`config.mk`:
```
export PLATFORM = ihp-sg13g2
export DESIGN_NAME = seg_scan
export DESIGN_NICKNAME = d
export VERILOG_FILES = /design/src/rtl/seg_scan.sv
export SDC_FILE = /design/constraint.sdc
export NUM_CORES = 1
export LEC_CHECK = 0
export BUFFER_PORTS_ARGS = -buffer_cell sg13g2_buf_1
export CAP_MARGIN = 30
export CORE_UTILIZATION = 59
export DETAILED_ROUTE_END_ITERATION = 7
export HOLD_SLACK_MARGIN = 0.06
export PLACE_DENSITY = 0.84
export SLEW_MARGIN = 0
export SYNTH_ARGS = -nofsm -noshare
export SYNTH_HDL_FRONTEND = slang
export SYNTH_SLANG_ARGS = --single-unit
export TNS_END_PERCENT = 50
```
`constraint.sdc`:
```
create_clock -name i_clk -period 1.2 [get_ports i_clk]
set_input_delay 0.18 -clock i_clk [delete_from_list [all_inputs] [get_ports i_clk]]
set_output_delay 0.18 -clock i_clk [all_outputs]
set_load 0.05 [all_outputs]
```
`src/rtl/seg_scan.sv`:
```
// seg_scan: eight-digit seven-segment refresh stage.
// Captures single-cycle digit writes from the core into a per-digit buffer
// and time-multiplexes all eight digits onto a common-anode display.
// Optional feature: define SEG_SCAN_BLANK_EN to blank the anodes for the
// first BLANK_CYC cycles of every slot (anti-ghosting dead time).
module seg_scan #(
  parameter int DIV_W     = 16,
  parameter int BLANK_CYC = 4
) (
  input  logic       i_clk,
  input  logic       i_rst,
  input  logic [7:0] i_ctl,
  input  logic [7:0] i_disp,
  output logic [7:0] o_an,
  output logic [7:0] o_seg,
  output logic       o_frame
);

  // The dead time must leave part of the slot lit.
  if (BLANK_CYC >= (1 << DIV_W)) begin : g_bad_blank
    $error("seg_scan: BLANK_CYC must be less than 2^DIV_W");
  end

  logic [7:0][7:0]   seg_buf;
  logic [DIV_W-1:0]  pre;
  logic [2:0]        idx;
  logic [2:0]        idx_q;   // digit index currently shown on the outputs
  logic              pre_tc;
  logic [7:0]        cur_seg;
  logic [7:0]        an_nxt;

  assign pre_tc = &pre;

  // Write-through: a write to the scanned digit shows on the very next edge.
  assign cur_seg = i_ctl[idx] ? i_disp : seg_buf[idx];

`ifdef SEG_SCAN_BLANK_EN
  localparam logic [DIV_W-1:0] BLANK_V = DIV_W'(BLANK_CYC);
  assign an_nxt = (pre < BLANK_V) ? 8'hFF : ~(8'h01 << idx);
`else
  assign an_nxt = ~(8'h01 << idx);
`endif

  // Digit buffer: every selected digit loads the segment byte, no handshake.
  for (genvar n = 0; n < 8; n++) begin : g_digit
    always_ff @(posedge i_clk) begin
      if (i_rst)         seg_buf[n] <= 8'h00;
      else if (i_ctl[n]) seg_buf[n] <= i_disp;
    end
  end

  // Prescaler and scan index; idx advances together with pre wrapping to 0.
  always_ff @(posedge i_clk) begin
    if (i_rst) begin
      pre <= '0;
      idx <= 3'd0;
    end else begin
      pre <= pre + 1'b1;
      if (pre_tc) idx <= idx + 3'd1;
    end
  end

  // Registered board outputs; frame pulses when the shown digit wraps 7 -> 0.
  always_ff @(posedge i_clk) begin
    if (i_rst) begin
      o_an    <= 8'hFF;
      o_seg   <= 8'hFF;
      o_frame <= 1'b0;
      idx_q   <= 3'd0;
    end else begin
      o_an    <= an_nxt;
      o_seg   <= ~cur_seg;
      o_frame <= (idx == 3'd0) && (idx_q == 3'd7);
      idx_q   <= idx;
    end
  end

endmodule
```
`ihp-sg13g2_excerpts/config.mk`:
```
# Excerpt of ihp-sg13g2/config.mk
# The design's config.mk overrides what is set with ?=.
export DONT_USE_CELLS += \
sg13g2_lgcp_1 \
sg13g2_sighold \
sg13g2_slgcp_1 \
sg13g2_dfrbp_2
export IO_PLACER_V ?= Metal2
export IO_PLACER_H ?= Metal3
export CORE_MARGIN ?= 17.5
export PLACE_DENSITY ?= 0.65
export MIN_ROUTING_LAYER    ?= Metal2
export MAX_ROUTING_LAYER    ?= Metal5
```
`ihp-sg13g2_excerpts/tech.lef`:
```
# Excerpt of ihp-sg13g2/lef/sg13g2_tech.lef
LAYER Metal2
  TYPE ROUTING ;
  DIRECTION VERTICAL ;
  PITCH 0.48 ;
  WIDTH 0.20 ;
END Metal2
LAYER Metal3
  TYPE ROUTING ;
  DIRECTION HORIZONTAL ;
  PITCH 0.42 ;
  WIDTH 0.20 ;
END Metal3
LAYER Metal4
  TYPE ROUTING ;
  DIRECTION VERTICAL ;
  PITCH 0.48 ;
  WIDTH 0.20 ;
END Metal4
LAYER Metal5
  TYPE ROUTING ;
  DIRECTION HORIZONTAL ;
  PITCH 0.42 ;
  WIDTH 0.20 ;
END Metal5
# Excerpt of ihp-sg13g2/lef/sg13g2_stdcell.lef
SITE CoreSite
  CLASS CORE ;
  SIZE 0.48 BY 3.78 ;
END CoreSite
```
`ihp-sg13g2_excerpts/setRC.tcl`:
```
# Excerpt of ihp-sg13g2/setRC.tcl
# Resistance in kohm and capacitance in pF, per um of wire. Final timing uses extracted values instead.
set_layer_rc -layer Metal2 -resistance 2.53519E-03 -capacitance 1.69121E-04
set_layer_rc -layer Metal3 -resistance 1.54329E-03 -capacitance 1.82832E-04
set_layer_rc -layer Metal4 -resistance 6.31424E-04 -capacitance 1.66454E-04
set_layer_rc -layer Metal5 -resistance 6.84051E-04 -capacitance 8.57431E-05
set_wire_rc -signal -resistance 2.07259E-03 -capacitance 1.73072E-04
set_wire_rc -clock -resistance 2.48603E-03 -capacitance 1.44812E-04
```
`ihp-sg13g2_excerpts/cells.lib`:
```
/* An excerpt, not the whole library; the values are those that the flow read. It holds, for a
   selection of cell families, the type with the most total area after synthesis (run 1). Some cells
   of the worst setup path after synthesis (run 1) are included. Delay tables are given for some
   arcs of that path, cut to the rows and columns near its slews and loads. Where several tables fit
   an arc's edges, the slowest sets its delay; tables that set no delay on this path are left out.
   The other tables are samples, cut to their first index points. Everything else is left out. */
/* ihp-sg13g2/lib/sg13g2_stdcell_typ_1p20V_25C.lib */
library (sg13g2_stdcell_typ_1p20V_25C) {
  delay_model : table_lookup;
  capacitive_load_unit (1,pf);
  leakage_power_unit : "1pW";
  time_unit : "1ns";
  voltage_unit : "1V";
  input_threshold_pct_fall : 50;
  input_threshold_pct_rise : 50;
  nom_temperature : 25;
  nom_voltage : 1.2;
  output_threshold_pct_fall : 50;
  output_threshold_pct_rise : 50;
  slew_lower_threshold_pct_fall : 20;
  slew_lower_threshold_pct_rise : 20;
  slew_upper_threshold_pct_fall : 80;
  slew_upper_threshold_pct_rise : 80;
  operating_conditions (sg13g2_stdcell_typ_1p20V_25C) {
    process : 1;
    temperature : 25;
    voltage : 1.2;
  }
  power_lut_template (POWER_7x7ds1) {
    variable_1 : input_transition_time;
    variable_2 : total_output_net_capacitance;
  }
  lu_table_template (TIMING_DELAY_7x7ds1) {
    variable_1 : input_net_transition;
    variable_2 : total_output_net_capacitance;
  }
  power_lut_template (passive_POWER_7x1ds1) {
    variable_1 : input_transition_time;
  }
  cell (sg13g2_a21oi_1) {
    area : 9.072;
    cell_leakage_power : 114.477;
    pin (Y) {
      direction : "output";
      function : "!((A1*A2)+B1)";
    }
    pin (A1) {
      direction : "input";
      capacitance : 0.00301392;
      rise_capacitance : 0.00298592;
      fall_capacitance : 0.00304192;
    }
    pin (A2) {
      direction : "input";
      capacitance : 0.00304949;
      rise_capacitance : 0.00309582;
      fall_capacitance : 0.00300316;
    }
    pin (B1) {
      direction : "input";
      capacitance : 0.00287829;
      rise_capacitance : 0.0029488;
      fall_capacitance : 0.00280779;
    }
  }
  cell (sg13g2_a22oi_1) {
    area : 10.8486;
    pin (Y) {
      direction : "output";
      function : "!((A1*A2)+(B1*B2))";
      timing () {
        related_pin : "B2";
        timing_sense : negative_unate;
        timing_type : combinational;
        when : "(A1 * !A2)";
        cell_rise (TIMING_DELAY_7x7ds1) {
          index_1 ("0.0186, 0.0966, 0.174");
          index_2 ("0.001, 0.0234");
          values ( \
            "0.0488768, 0.181292", \
            "0.0767183, 0.216653", \
            "0.0944001, 0.250369" \
          );
        }
      }
    }
    pin (A1) {
      direction : "input";
      capacitance : 0.00310361;
      rise_capacitance : 0.00308057;
      fall_capacitance : 0.00312665;
    }
    pin (A2) {
      direction : "input";
      capacitance : 0.00309569;
      rise_capacitance : 0.00314706;
      fall_capacitance : 0.00304433;
    }
    pin (B1) {
      direction : "input";
      capacitance : 0.00303787;
      rise_capacitance : 0.00317505;
      fall_capacitance : 0.0029007;
    }
    pin (B2) {
      direction : "input";
      capacitance : 0.00301539;
      rise_capacitance : 0.00307879;
      fall_capacitance : 0.002952;
    }
  }
  cell (sg13g2_buf_4) {
    area : 14.5152;
    pin (X) {
      direction : "output";
      function : "A";
      timing () {
        related_pin : "A";
        timing_sense : positive_unate;
        timing_type : combinational;
        cell_rise (TIMING_DELAY_7x7ds1) {
          index_1 ("0.0186, 0.0966");
          index_2 ("0.001, 0.0936, 0.156, 0.2592");
          values ( \
            "0.0708627, 0.146472, 0.190494, 0.262318", \
            "0.112562, 0.189354, 0.233147, 0.305124" \
          );
        }
      }
    }
    pin (A) {
      direction : "input";
      capacitance : 0.00370215;
      rise_capacitance : 0.0038592;
      fall_capacitance : 0.00354511;
    }
  }
  cell (sg13g2_dfrbpq_1) {
    area : 48.9888;
    cell_leakage_power : 510.516;
    pin (Q) {
      direction : "output";
      function : "IQ";
      timing () {
        related_pin : "CLK";
        timing_sense : non_unate;
        timing_type : rising_edge;
        cell_rise (TIMING_DELAY_7x7ds1) {
          index_1 ("0.0186, 0.0966");
          index_2 ("0.001, 0.0234");
          values ( \
            "0.156312, 0.221556", \
            "0.193883, 0.259702" \
          );
        }
      }
    }
    pin (CLK) {
      direction : "input";
      capacitance : 0.00276968;
      rise_capacitance : 0.00296935;
      fall_capacitance : 0.00253673;
      internal_power () {
        rise_power (passive_POWER_7x1ds1) {
          index_1 ("0.0186, 0.0966");
          values ( \
            "0.0110468, 0.0106605" \
          );
        }
      }
    }
    pin (D) {
      direction : "input";
      capacitance : 0.00141962;
      rise_capacitance : 0.00140953;
      fall_capacitance : 0.00142972;
    }
    pin (RESET_B) {
      direction : "input";
      capacitance : 0.00508666;
      rise_capacitance : 0.00509659;
      fall_capacitance : 0.00507838;
    }
    ff (IQ,IQN) {
      clear : "RESET_B'";
      clocked_on : "CLK";
      next_state : "D";
    }
  }
  cell (sg13g2_mux2_1) {
    area : 18.144;
    pin (X) {
      direction : "output";
      function : "(!S*A0)+(S*A1)";
      timing () {
        related_pin : "A1";
        timing_sense : positive_unate;
        timing_type : combinational;
        cell_fall (TIMING_DELAY_7x7ds1) {
          index_1 ("0.0186, 0.0966");
          index_2 ("0.001, 0.0234");
          values ( \
            "0.0969935, 0.171768", \
            "0.128675, 0.204437" \
          );
        }
      }
    }
    pin (A0) {
      direction : "input";
      capacitance : 0.00278055;
      rise_capacitance : 0.00282301;
      fall_capacitance : 0.00273808;
    }
    pin (A1) {
      direction : "input";
      capacitance : 0.00288461;
      rise_capacitance : 0.0029269;
      fall_capacitance : 0.00284232;
    }
    pin (S) {
      direction : "input";
      capacitance : 0.00505031;
      rise_capacitance : 0.00509659;
      fall_capacitance : 0.00500403;
    }
  }
  cell (sg13g2_mux4_1) {
    area : 38.1024;
    cell_leakage_power : 464.975;
    pin (X) {
      direction : "output";
      function : "(A0*(!S0*!S1))+(A1*(S0*!S1))+(A2*(!S0*S1))+(A3*(S0*S1))";
      timing () {
        related_pin : "S0";
        timing_sense : negative_unate;
        timing_type : combinational;
        when : "(A2 * !A3 * S1)";
        cell_fall (TIMING_DELAY_7x7ds1) {
          index_1 ("0.0966, 0.174, 0.3294");
          index_2 ("0.001, 0.0234");
          values ( \
            "0.234428, 0.315231", \
            "0.259685, 0.3404", \
            "0.296848, 0.377372" \
          );
        }
      }
      internal_power () {
        related_pin : "S1";
        rise_power (POWER_7x7ds1) {
          index_1 ("0.0186, 0.0966, 0.174");
          index_2 ("0.001, 0.0234");
          values ( \
            "0.00743647, 0.00773567", \
            "0.00772987, 0.00809227", \
            "0.00800182, 0.00827592" \
          );
        }
      }
    }
    pin (A0) {
      direction : "input";
      capacitance : 0.0027824;
      rise_capacitance : 0.00282588;
      fall_capacitance : 0.00273892;
    }
    pin (A1) {
      direction : "input";
      capacitance : 0.00275974;
      rise_capacitance : 0.00280055;
      fall_capacitance : 0.00271894;
    }
    pin (A2) {
      direction : "input";
      capacitance : 0.00278105;
      rise_capacitance : 0.0028228;
      fall_capacitance : 0.0027393;
    }
    pin (A3) {
      direction : "input";
      capacitance : 0.00284281;
      rise_capacitance : 0.00288339;
      fall_capacitance : 0.00280222;
    }
    pin (S0) {
      direction : "input";
      capacitance : 0.00824878;
      rise_capacitance : 0.00983066;
      fall_capacitance : 0.0066669;
    }
    pin (S1) {
      direction : "input";
      capacitance : 0.00501805;
      rise_capacitance : 0.0050733;
      fall_capacitance : 0.0049628;
    }
  }
  cell (sg13g2_nand2b_1) {
    area : 9.072;
    cell_leakage_power : 128.618;
    pin (Y) {
      direction : "output";
      function : "!(!A_N*B)";
    }
    pin (A_N) {
      direction : "input";
      capacitance : 0.00224218;
      rise_capacitance : 0.0022721;
      fall_capacitance : 0.00221226;
    }
    pin (B) {
      direction : "input";
      capacitance : 0.00302537;
      rise_capacitance : 0.00314371;
      fall_capacitance : 0.00290704;
    }
  }
}
```
* Word level (Yosys, flattened, before mapping)
Index checks and enable logic that the tools add are counted.
Word-level totals: register bits 103, input bits 18, output and inout bits 17
Operators by class: add/subtract/negate cells 2, order comparisons 1, eq/ne operators 1, shift operators 1, muxes and demuxes 5, bitwise operators 2, reduce and logical (&&, ||, !) cells 3
Operator list (number):
- binary-select mux 8 bit (select 3 bit) | 1
- adder 16 x 1 -> 16 bit (second input constant) | 1
- two-way mux 8 bit | 2
- inverter 8 bit | 2
- AND reduction 16 bit | 1
- << shifter 1 x 3 -> 8 bit (first input constant) | 1
- less-than comparator 3 x 4 -> 1 bit (second input constant) | 1
- adder 3 x 1 -> 3 bit (second input constant) | 1
- binary-select mux 1 bit (select 3 bit) | 1
- == test 3 bit (second input constant) | 1
- zero test 3 bit | 1
- logical AND 1 bit | 1
- two-way mux 1 bit | 1

* Depth between registers and ports, before layout
Gate-level depths: netlist (run 1).
depth after elaboration 4, mapped depth 6, mapped depth without buffers 4

* Worst setup path before layout (run 1)
Ideal clock, no wire load.
path type reg-to-reg, start point register idx[0], end point register o_seg[0], arrival time 0.897 ns, data required time 1.072 ns, path slack 0.175 ns, stages on the path, launching flop included 6, buffers on the path 2, cells stage by stage dfrbpq_1 -> buf_4 -> buf_4 -> mux4_1 -> mux2_1 -> a22oi_1
On the way: longest elaborated chain between the ends 4, elaborated cells on any way between the ends 6, classes of those cells mux: 5; bitwise: 1
Ends and longest elaborated chain:
- start: declaration | line 26 | logic [2:0] idx;
- start signal: assignment | line 59 | if (pre_tc) idx <= idx + 3'd1;
- binary-select mux 8 bit (select 3 bit) or binary-select mux 1 bit (select 3 bit) (tied branches) | line 35 | assign cur_seg = i_ctl[idx] ? i_disp : seg_buf[idx];
- two-way mux 8 bit (implied by the code) or two-way mux 1 bit (tied branches) | line 35
- two-way mux 8 bit (*) | line 35
- inverter 8 bit (*) | line 72 | o_seg <= ~cur_seg;
- end signal: assignment | line 72
- end: declaration | line 15 | output logic [7:0] o_seg,
Mark *: on every way between the ends. The rest lies on a longest branch, timed or not. The select of a mux whose other input is x is not followed. A chain may end at the register's enable or synchronous reset.

* Worst setup path in the final report (run 1)
start point register pre[4], end point register idx[2]
On the way: longest elaborated chain between the ends 1
Ends and longest elaborated chain:
- start: declaration | line 25 | logic [DIV_W-1:0] pre;
- start signal: assignment | line 58 | pre <= pre + 1'b1;
- AND reduction 16 bit | line 32 | assign pre_tc = &pre;
No other way between the ends.

* Use of the excerpt's cells after synthesis (run 1)
Instances and area:
- dfrbpq_1 | number 103, area 5045.8 um2
- mux4_1 | number 17, area 647.7 um2
- a21oi_1 | number 66, area 598.8 um2
- nand2b_1 | number 64, area 580.6 um2
- mux2_1 | number 13, area 235.9 um2
- a22oi_1 | number 8, area 86.8 um2
- buf_4 | number 4, area 58.1 um2
- other types (19) | number 192, area 1633.0 um2
- all cells | number 467, area 8886.6 um2

* Worst setup path after synthesis (run 1), arc by arc
Ideal clock, no wire load.
Start of the path: path type reg-to-reg, clock arrival at the launching flip-flop 0.0000 ns
Arc by arc:
- dfrbpq_1 | pins CLK->Q, edge in and out rise->rise, slew at the input 0.0000 ns, load capacitance 0.0039 pF, cell delay 0.1557 ns, output arrival 0.1557 ns
- buf_4 | pins A->X, edge in and out rise->rise, slew at the input 0.0281 ns, load capacitance 0.0753 pF, cell delay 0.1368 ns, output arrival 0.2924 ns
- buf_4 | pins A->X, edge in and out rise->rise, slew at the input 0.0898 ns, load capacitance 0.0983 pF, cell delay 0.1889 ns, output arrival 0.4813 ns
- mux4_1 | pins S0->X, edge in and out rise->fall, slew at the input 0.1121 ns, load capacitance 0.0028 pF, cell delay 0.2461 ns, output arrival 0.7275 ns
- mux2_1 | pins A1->X, edge in and out fall->fall, slew at the input 0.0393 ns, load capacitance 0.0030 pF, cell delay 0.1119 ns, output arrival 0.8394 ns
- a22oi_1 | pins B2->Y, edge in and out fall->rise, slew at the input 0.0355 ns, load capacitance 0.0014 pF, cell delay 0.0574 ns, output arrival 0.8968 ns
At the end point: arrival time 0.8968 ns, data required time 1.0719 ns, path slack 0.1752 ns

==> results of run 1 <==
critical path, stage by stage (launching register included):
cell      delay, ns
dfrbpq_1       0.22
nand4_1        0.18
buf_1          0.12
nor4_2         0.18
buf_2          0.14
nand3_1        0.09
a21oi_1        0.09
worst paths after layout:
kind,start,to,slack [ns],depth (start not counted)
worst max-delay path,pre[4],idx[2],0.05,6
worst min-delay path,i_disp[2],seg_buf[26],0.09,3
worst max register to register,pre[4],idx[2],0.05,6
worst min register to register,idx_q[1],o_frame,0.26,2
power by group through the flow:
stage | Clock [mW] | Sequential [mW] | Combinational (mW)
CTS | 1.91 | 4.78 | 0.385
floorplan | 0 | 4.84 | 0.259
finish | 1.86 | 4.78 | 0.392
detailed placement | 0 | 4.83 | 0.376
global placement | 0 | 4.82 | 0.360
global route | 2.03 | 4.79 | 0.437
synthesized netlist by cell type (all sizes together) (8+ instances only):
cell type / number
nand2b: 64
nand3: 8
mux2: 13
nand2: 75
a21oi: 66
nor2: 25
buf: 46
xnor2: 10
mux4: 17
dfrbpq: 103
a22oi: 8
cells by family after synthesis:
group / share of synthesized area, %
buf+inv: 4.86
simple gates: 17.9
xor+xnor: 2.45
mux: 9.94
flops: 56.8
other cells: 0.0817
compound gates: 8.00
registers in the layout, summed over array words and instances (netlist names):
| signal | cells |
|---|---|
| seg_buf | 64 |
| pre | 16 |
| o_an | 8 |
| o_seg | 8 |
| idx | 3 |
| idx_q | 3 |
| o_frame | 1 |
stage by stage:
stage | util (%) | instances
finish | 70.9 | 652
global route | 70.9 | 652
CTS | 70.6 | 649
detailed placement | 67.3 | 620
global placement | 67.3 | 620
floorplan | - | 569
per-layer routing:
layer | share of wire (%) | vias up
Metal5 | 0 | -
Metal4 | 4.6 | 0
Metal3 | 39 | 93
Metal2 | 56 | 1618
Metal1 | - | 1925
cell type report:
cell class | count | area (um^2)
Clock buffer | 17 | 392
Clock inverter | 9 | 49.0
Fill cell | 650 | 4300
Inverter | 5 | 27.2
Multi-Input combinational cell | 312 | 3410
Sequential cell | 103 | 5050
Tie cell | 103 | 748
Timing Repair Buffer | 103 | 831
what timing repair did:
action,in CTS,in global routing
endpoints found under the setup margin,9,14
hold endpoints to repair,3,0
hold buffers,3,0
setup buffers,0,3
pin swaps,0,3
resized for setup,2,6
==> impl_metrics.py, run 1 <==
metrics = {
    "placement": {
        "port_buffers": 34,
        "hpwl_um": 11600,
        "post_dp_cell_area_um2": 9960,
        "globalplace.congestion": 0.514,
        "pre_cts_ws_ns": -0.0738,
    },
    "synth": {
        "netlist_area_um2": 8890,
        "synth-seq-cells": 103,
        "synth_ff_type": "dfrbpq_1",
        "seq_area_frac_synth_pct": 56.8,
        "synth.largest_area_cell": "dfrbpq_1",
        "avgSynthCellArea_um2": 19.0,
        "synth_cell_types": 26,
        "netlist_instances": 467,
        "synth_area_leaders": "dfrbpq_1, mux4_1, a21oi_1",
        "synth_top_area_share_pct": 56.8,
        "yosysWarnings": 1,
    },
    "power_and_ir_drop": {
        "power_density_nw_per_um2": 670,
        "p_comb_share_pct": 5.6,
        "internal-power_mw": 5.92,
        "ir_drop_uv": 7300,
        "power.share.switching_pct": 15.9,
        "pwr-share-clk_pct": 26.5,
        "pwr-share-seq_pct": 68.0,
        "p_sw_mw": 1.12,
        "power.total_mw": 7.04,
        "leakagePower_nw": 327,
    },
    "clock_tree": {
        "cts_buffer_depth": 2,
        "clock_latency_ns": 0.34,
        "clkTransAtPathRegs_ns": 0.04,
        "root_buffer": "buf_4",
        "clkSinkCount": 103,
        "cts_tree": "done",
        "cts_buffers": 17,
        "cts_max_level": 4,
    },
    "drt": {
        "wl_metal2_um": 8340,
        "post_drt_wl_per_cell_um": 22.7,
        "drt-initial-drc-count": 140,
        "vias": 3636,
        "metal4WireLength_um": 682,
        "firstDrtPassIters": 4,
        "ant_nets": 0,
        "vias_per_cell": 5.58,
        "drc": 0,
        "totalWireLength_um": 14800,
        "wl_metal3_um": 5790,
    },
    "outcome": {
        "status": "finished with violations",
        "violations": "fanout limit",
    },
    "sta": {
        "whs_ns": 0.0861,
        "relSlewSlack_pct": 90.2,
        "drv_slew": 0,
        "skew_ns": 0.00524,
        "drv_fanout": 1,
        "finalWorstPathRequiredPeriod_ns": 1.15,
        "fin_crit_sh_pct": 96.2,
        "final.setup.tns_ns": 0,
        "setup_slack_ns": 0.0455,
        "max_slew.worst_pin.slew_ns": 0.247,
        "fmax_mhz": 866,
        "hold_viol": 0,
        "setup_viol": 0,
    },
    "job": {
        "maxCapViolations": 0,
    },
    "critical_path": {
        "setup.worst_path.start_class": "flip-flop",
        "worstPathRequired_ns": 1.41,
        "critPathKind": "flip-flop to flip-flop",
        "end_kind": "flip-flop",
        "cp_data_arrival_time_ns": 1.36,
        "critPathMaxFanout": 5,
    },
    "grt": {
        "overflow": 0,
        "use_metal2_pct": 23.4,
        "use_metal3_pct": 11.4,
        "grt_max_degree": 17,
        "top_usage_layer": "Metal2",
        "grt_pass1_vias": 3697,
        "grt.total_usage_pct": 8.51,
        "grt_pass1_wl_um": 23700,
        "metal4_usage_pct": 0.699,
        "antenna_found_initial": 0,
    },
    "cells_and_area": {
        "syn2layout_area_growth_pct": 18.2,
        "final_cell_mix": "tiehi, dfrbpq_1, buf_1",
        "final_common_cell": "tiehi",
        "layout-drive-gt1-share_pct": 5.21,
        "final_cell_area_um2": 10500,
        "nNetsFinal": 663,
        "n_antenna_cell": 0,
    },
    "floorplan": {
        "nWellTaps": 0,
        "rows": 32,
        "core_area_um2": 14800,
        "die_area_um2": 24900,
        "io_pins": 35,
        "fp.dieW_um": 158,
        "initial_core_util_pct": 60.0,
        "fp.dieH_um": 158,
    },
    "min_path": {
        "hp-class": "input pin to flip-flop",
    },
}
(Power assumes the default switching activity.)
==> inputs of run 2 (changes only) <==
--- a/config.mk
+++ b/config.mk
@@ -12,3 +12,3 @@
 export HOLD_SLACK_MARGIN = 0.06
-export PLACE_DENSITY = 0.84
+export PLACE_DENSITY = 0.93
 export SLEW_MARGIN = 0
--- a/constraint.sdc
+++ b/constraint.sdc
@@ -3,2 +3,2 @@
 set_output_delay 0.18 -clock i_clk [all_outputs]
-set_load 0.05 [all_outputs]
+set_load 0.02 [all_outputs]
==> impl_metrics.py, run 2 (synthesis results as in run 1) <==
metrics = {
    "outcome": {
        "status": "finished with violations",
        "violations": "fanout limit",
    },
    "cells_and_area": {
        "reg_top3": "seg_buf x64, pre x16",
        "finish.utilization_pct": 70.8,
        "syn2layout_area_growth_pct": 17.9,
        "largest_reg_flops": 64,
        "fillCellCount": 636,
        "nNetsFinal": 661,
        "final_cell_count_no_fill": 650,
        "n_antenna_cell": 0,
        "layout-drive-gt1-share_pct": 4.31,
        "largest_register": "seg_buf",
        "final_cell_mix": "tiehi, dfrbpq_1, buf_1",
        "final_common_cell": "tiehi",
    },
    "drt": {
        "post_drt_wl_per_cell_um": 23.3,
        "vias": 3640,
        "vias_per_cell": 5.60,
        "wl_metal2_um": 8740,
        "metal4WireLength_um": 812,
        "firstDrtPassIters": 4,
        "drt-initial-drc-count": 226,
        "wl_metal3_um": 5510,
        "drc": 0,
        "totalWireLength_um": 15200,
        "ant_nets": 0,
        "top_layer_used": "Metal5",
    },
    "power_and_ir_drop": {
        "ir_drop_uv": 10900,
        "power.total_mw": 7.01,
        "pwr-share-seq_pct": 68.2,
        "p_sw_mw": 1.09,
        "pwr-share-clk_pct": 26.4,
        "power_density_nw_per_um2": 669,
        "power.share.switching_pct": 15.5,
        "internal-power_mw": 5.92,
        "p_comb_share_pct": 5.4,
        "leakagePower_nw": 332,
    },
    "critical_path": {
        "critPathMaxFanout": 8,
        "worstPathRequired_ns": 1.40,
        "crit_start": "idx[1]",
        "end_kind": "flip-flop",
        "critPathCapture": "o_seg[1]",
        "cp_data_arrival_time_ns": 1.32,
        "reg2reg_from": "idx[1]",
        "cp_cell_sequence": "buf_2 > buf_1 > mux4_1 > mux2_1 > a22oi_1",
        "critical_path.top_delay_family": "buffers and inverters",
        "rrSetupSlack_ns": 0.08,
        "cp_slowest_cell": "dfrbpq_2",
        "ff2ff_path_depth": 5,
        "r2r-end": "o_seg[1]",
        "cpPeakStageDelay_ns": 0.26,
        "cp.depth": 5,
        "worstPathBufferInverterCount": 2,
        "critPathKind": "flip-flop to flip-flop",
        "setup.worst_path.start_class": "flip-flop",
    },
    "placement": {
        "hpwl_um": 11700,
        "port_buffers": 34,
        "globalplace.congestion": 0.493,
        "pre_cts_ws_ns": -0.0802,
        "place_inst": 619,
    },
    "floorplan": {
        "die_area_um2": 24900,
        "fp.dieW_um": 158,
        "fp.dieH_um": 158,
        "core_area_um2": 14800,
        "nWellTaps": 0,
        "io_pins": 35,
        "rows": 32,
        "initial_core_util_pct": 60.0,
    },
    "clock_tree": {
        "cts_tree": "done",
        "clock_latency_ns": 0.33,
        "cts_buffers": 17,
        "cts_max_level": 4,
        "root_buffer": "buf_4",
        "cts_buffer_depth": 2,
        "clkSinkCount": 103,
        "clkTransAtPathRegs_ns": 0.04,
    },
    "sta": {
        "fin_crit_sh_pct": 93.5,
        "setup_viol": 0,
        "finalWorstPathRequiredPeriod_ns": 1.12,
        "max_slew.worst_pin.slew_ns": 0.285,
        "drv_slew": 0,
        "whs_ns": 0.0838,
        "rsz0062_at_grt": "no",
        "fmax_mhz": 891,
        "relSlewSlack_pct": 88.6,
        "hold_viol": 0,
        "skew_ns": 0.00335,
        "setup_slack_ns": 0.0776,
        "drv_fanout": 1,
    },
    "grt": {
        "grt_pass1_wl_um": 24500,
        "grt_max_degree": 17,
        "overflow": 0,
        "grt.total_usage_pct": 8.74,
        "antenna_found_initial": 0,
        "grt_pass1_vias": 3824,
    },
    "min_path": {
        "hp-class": "input pin to flip-flop",
        "holdCritStartpoint": "i_disp[6]",
    },
    "job": {
        "maxCapViolations": 0,
    },
}
-- run 2: changes by cell type in the layout (fill, tap and decap cells not counted), sizes merged --
cell,before,now
buf,117,114
dlygate4sd3,3,4
-- run 2: per-stage QoR --
stage,cell area (um^2),TNS [ns]
2_1_floorplan,9630,0
3_3_place_gp,9930,0
3_5_place_dp,9950,-0.576
4_1_cts,10400,0
5_1_grt,10500,0
6_report,10500,0
-- run 2: worst register-to-register path, stage delays in order, from the launching register on --
cell and delay, ns:
dfrbpq_2 0.26, buf_2 0.17, buf_1 0.18, mux4_1 0.18
mux2_1 0.13, a22oi_1 0.08
-- run 2: layout make-up --
cell class                 instances  area (um^2)  share of cell area [%]
multi-input combinational        312         3410                    32.5
timing repair buffer             101          807                    7.71
sequential                       103         5050                    48.2
tie                              103          748                    7.14
clock buffer                      17          392                    3.74
clock inverter                     9         49.0                   0.468
inverter                           5         27.2                   0.260
-- run 2: power groups by stage --
stage	Sequential (mW)	Combinational, mW	Clock [mW]
5_1_grt	4.79	0.424	2.02
6_report	4.78	0.379	1.85
2_1_floorplan	4.82	0.259	0
3_5_place_dp	4.83	0.358	0
4_1_cts	4.78	0.366	1.88
3_3_place_gp	4.82	0.335	0
-- run 2: worst min-delay path by stage --
| stage | endpoint | depth (start not counted) |
|---|---|---|
| floorplan | o_frame | 2 |
| global placement | o_frame | 2 |
| detailed placement | o_frame | 2 |
| CTS | seg_buf[10] | 3 |
| global route | seg_buf[22] | 3 |
| finish | seg_buf[22] | 3 |
-- run 2: what timing repair did --
item,CTS,global route
gates cloned,0,0
setup buffers,0,1
hold buffers,3,1
hold endpoints to repair,3,1
resized for setup,2,3
setup endpoints to repair,8,13
pin swaps,0,1
-- run 2: routing by layer --
metal   track usage (%)  vias up
Metal2             24.5     1598
Metal5                0        -
Metal1                -     1918
Metal3             11.6      113
Metal4            0.441       11
==> inputs of run 3 (changes only) <==
CORE_UTILIZATION = 61   (was 59)
CTS_BUF_LIST = sg13g2_buf_2   (was unset)
PLACE_DENSITY = 0.95   (was 0.93)
==> impl_metrics.py, run 3 (synthesis results as in run 1) <==
metrics = {
    "cells_and_area": {
        "syn2layout_area_growth_pct": 15.8,
        "reg_top3": "seg_buf x64, pre x16",
        "largest_register": "seg_buf",
        "nNetsFinal": 661,
        "final_common_cell": "tiehi",
        "final_cell_mix": "tiehi, dfrbpq_1, buf_1",
        "largest_reg_flops": 64,
        "layout-drive-gt1-share_pct": 4.46,
        "n_antenna_cell": 0,
        "finish.utilization_pct": 73.2,
    },
    "grt": {
        "antenna_found_initial": 0,
        "grt_max_degree": 17,
        "grt_pass1_vias": 3784,
        "grt.total_usage_pct": 9.17,
        "overflow": 0,
        "grt_pass1_wl_um": 25500,
    },
    "drt": {
        "vias": 3808,
        "drt-initial-drc-count": 260,
        "totalWireLength_um": 15700,
        "metal4WireLength_um": 1100,
        "drc": 0,
        "wl_metal3_um": 5800,
        "firstDrtPassIters": 5,
        "vias_per_cell": 5.86,
        "post_drt_wl_per_cell_um": 24.2,
        "ant_nets": 0,
        "wl_metal2_um": 8810,
    },
    "floorplan": {
        "nWellTaps": 0,
        "io_pins": 35,
        "fp.dieH_um": 156,
        "core_area_um2": 14100,
        "rows": 31,
        "fp.dieW_um": 156,
        "die_area_um2": 24200,
        "initial_core_util_pct": 63.2,
    },
    "clock_tree": {
        "cts_buffers": 17,
        "clkSinkCount": 103,
        "cts_buffer_depth": 2,
        "cts_max_level": 4,
        "root_buffer": "buf_2",
        "cts_tree": "done",
        "clock_latency_ns": 0.35,
        "clkTransAtPathRegs_ns": 0.09,
    },
    "min_path": {
        "hp-class": "input pin to flip-flop",
    },
    "sta": {
        "setup_viol": 0,
        "rsz0062_at_grt": "yes",
        "fin_crit_sh_pct": 94.9,
        "drv_fanout": 1,
        "skew_ns": 0.0141,
        "relSlewSlack_pct": 88.9,
        "finalWorstPathRequiredPeriod_ns": 1.14,
        "max_slew.worst_pin.slew_ns": 0.278,
        "final.setup.tns_ns": 0,
        "fmax_mhz": 878,
        "drv_slew": 0,
        "hold_viol": 0,
    },
    "power_and_ir_drop": {
        "ir_drop_uv": 8240,
        "leakagePower_nw": 301,
        "power_density_nw_per_um2": 598,
    },
    "placement": {
        "globalplace.congestion": 0.493,
        "hpwl_um": 12000,
        "port_buffers": 34,
    },
    "critical_path": {
        "setup.worst_path.start_class": "input pin",
        "critPathMaxFanout": 8,
        "worstPathRequired_ns": 1.41,
        "cpPeakStageDelay_ns": 0.37,
        "critPathKind": "input pin to flip-flop",
        "cp_cell_sequence": "dlygate4sd3_1 > buf_1 > mux2_1 > mux4_1 > nor2b_1 > buf_2 > a22oi_1",
        "end_kind": "flip-flop",
        "cp_data_arrival_time_ns": 1.35,
        "cp_slowest_cell": "dlygate4sd3_1",
    },
    "outcome": {
        "violations": "fanout limit",
        "status": "finished with violations",
    },
    "job": {
        "maxCapViolations": 0,
    },
}
-- run 3: path summary, 6_finish.rpt --
| kind | to | cells past startpoint | start | slack (ns) |
|---|---|---|---|---|
| worst max register to register | o_seg[5] | 5 | idx[1] | 0.08 |
| worst max-delay path | o_seg[5] | 7 | i_ctl[6] | 0.06 |
| worst min register to register | o_frame | 2 | idx_q[1] | 0.28 |
| worst min-delay path | seg_buf[20] | 3 | i_disp[4] | 0.11 |
-- run 3: what timing repair did --
item	4_1_cts	5_1_grt
hold endpoints to repair	6	11
setup endpoints to repair	0	16
hold buffers	5	4
setup buffers	0	0
gates resized for setup	0	4
-- run 3: area by class of cell --
class	count	area [um^2]
Sequential cell	103	5050
Inverter	5	27.2
Multi-Input combinational cell	312	3410
Clock buffer	17	154
Tie cell	103	748
Fill cell	535	3770
Clock inverter	9	49.0
Timing Repair Buffer	101	856
-- run 3: critical path: cells and delay by family --
kind,cells,cell delay (ns)
buf+inv,3,0.62
mux,2,0.34
compound gates,1,0.11
simple gates,1,0.09
-- run 3: per-layer routing --
layer	vias to the layer above	share of wire, %	global-route usage (%)
Metal4	0	7.0	0.0943
Metal3	175	37	12.1
Metal5	-	0	0
Metal2	1717	56	26.2
Metal1	1916	-	-
-- run 3: power by group --
part	internal (mW)	switching, mW
clock	0.301	0.735
combinational	0.162	0.225
sequential	4.68	0.0522
-- run 3: per-stage QoR --
| step | hold slack (ns) | instance area (um^2) | std cells | power [mW] | worst slack [ns] |
|---|---|---|---|---|---|
| 2_1_floorplan | 0.243 | 9630 | 569 | 5.08 | 0.175 |
| 3_3_place_gp | 0.252 | 9920 | 613 | 5.16 | 0.122 |
| 3_5_place_dp | 0.263 | 9930 | 615 | 5.19 | 0.0344 |
| 4_1_cts | 0.0607 | 10200 | 646 | 6.14 | 0.00769 |
| 5_1_grt | 0.0666 | 10300 | 650 | 6.34 | -0.00421 |
| 6_report | 0.111 | 10300 | 650 | 6.15 | 0.0607 |
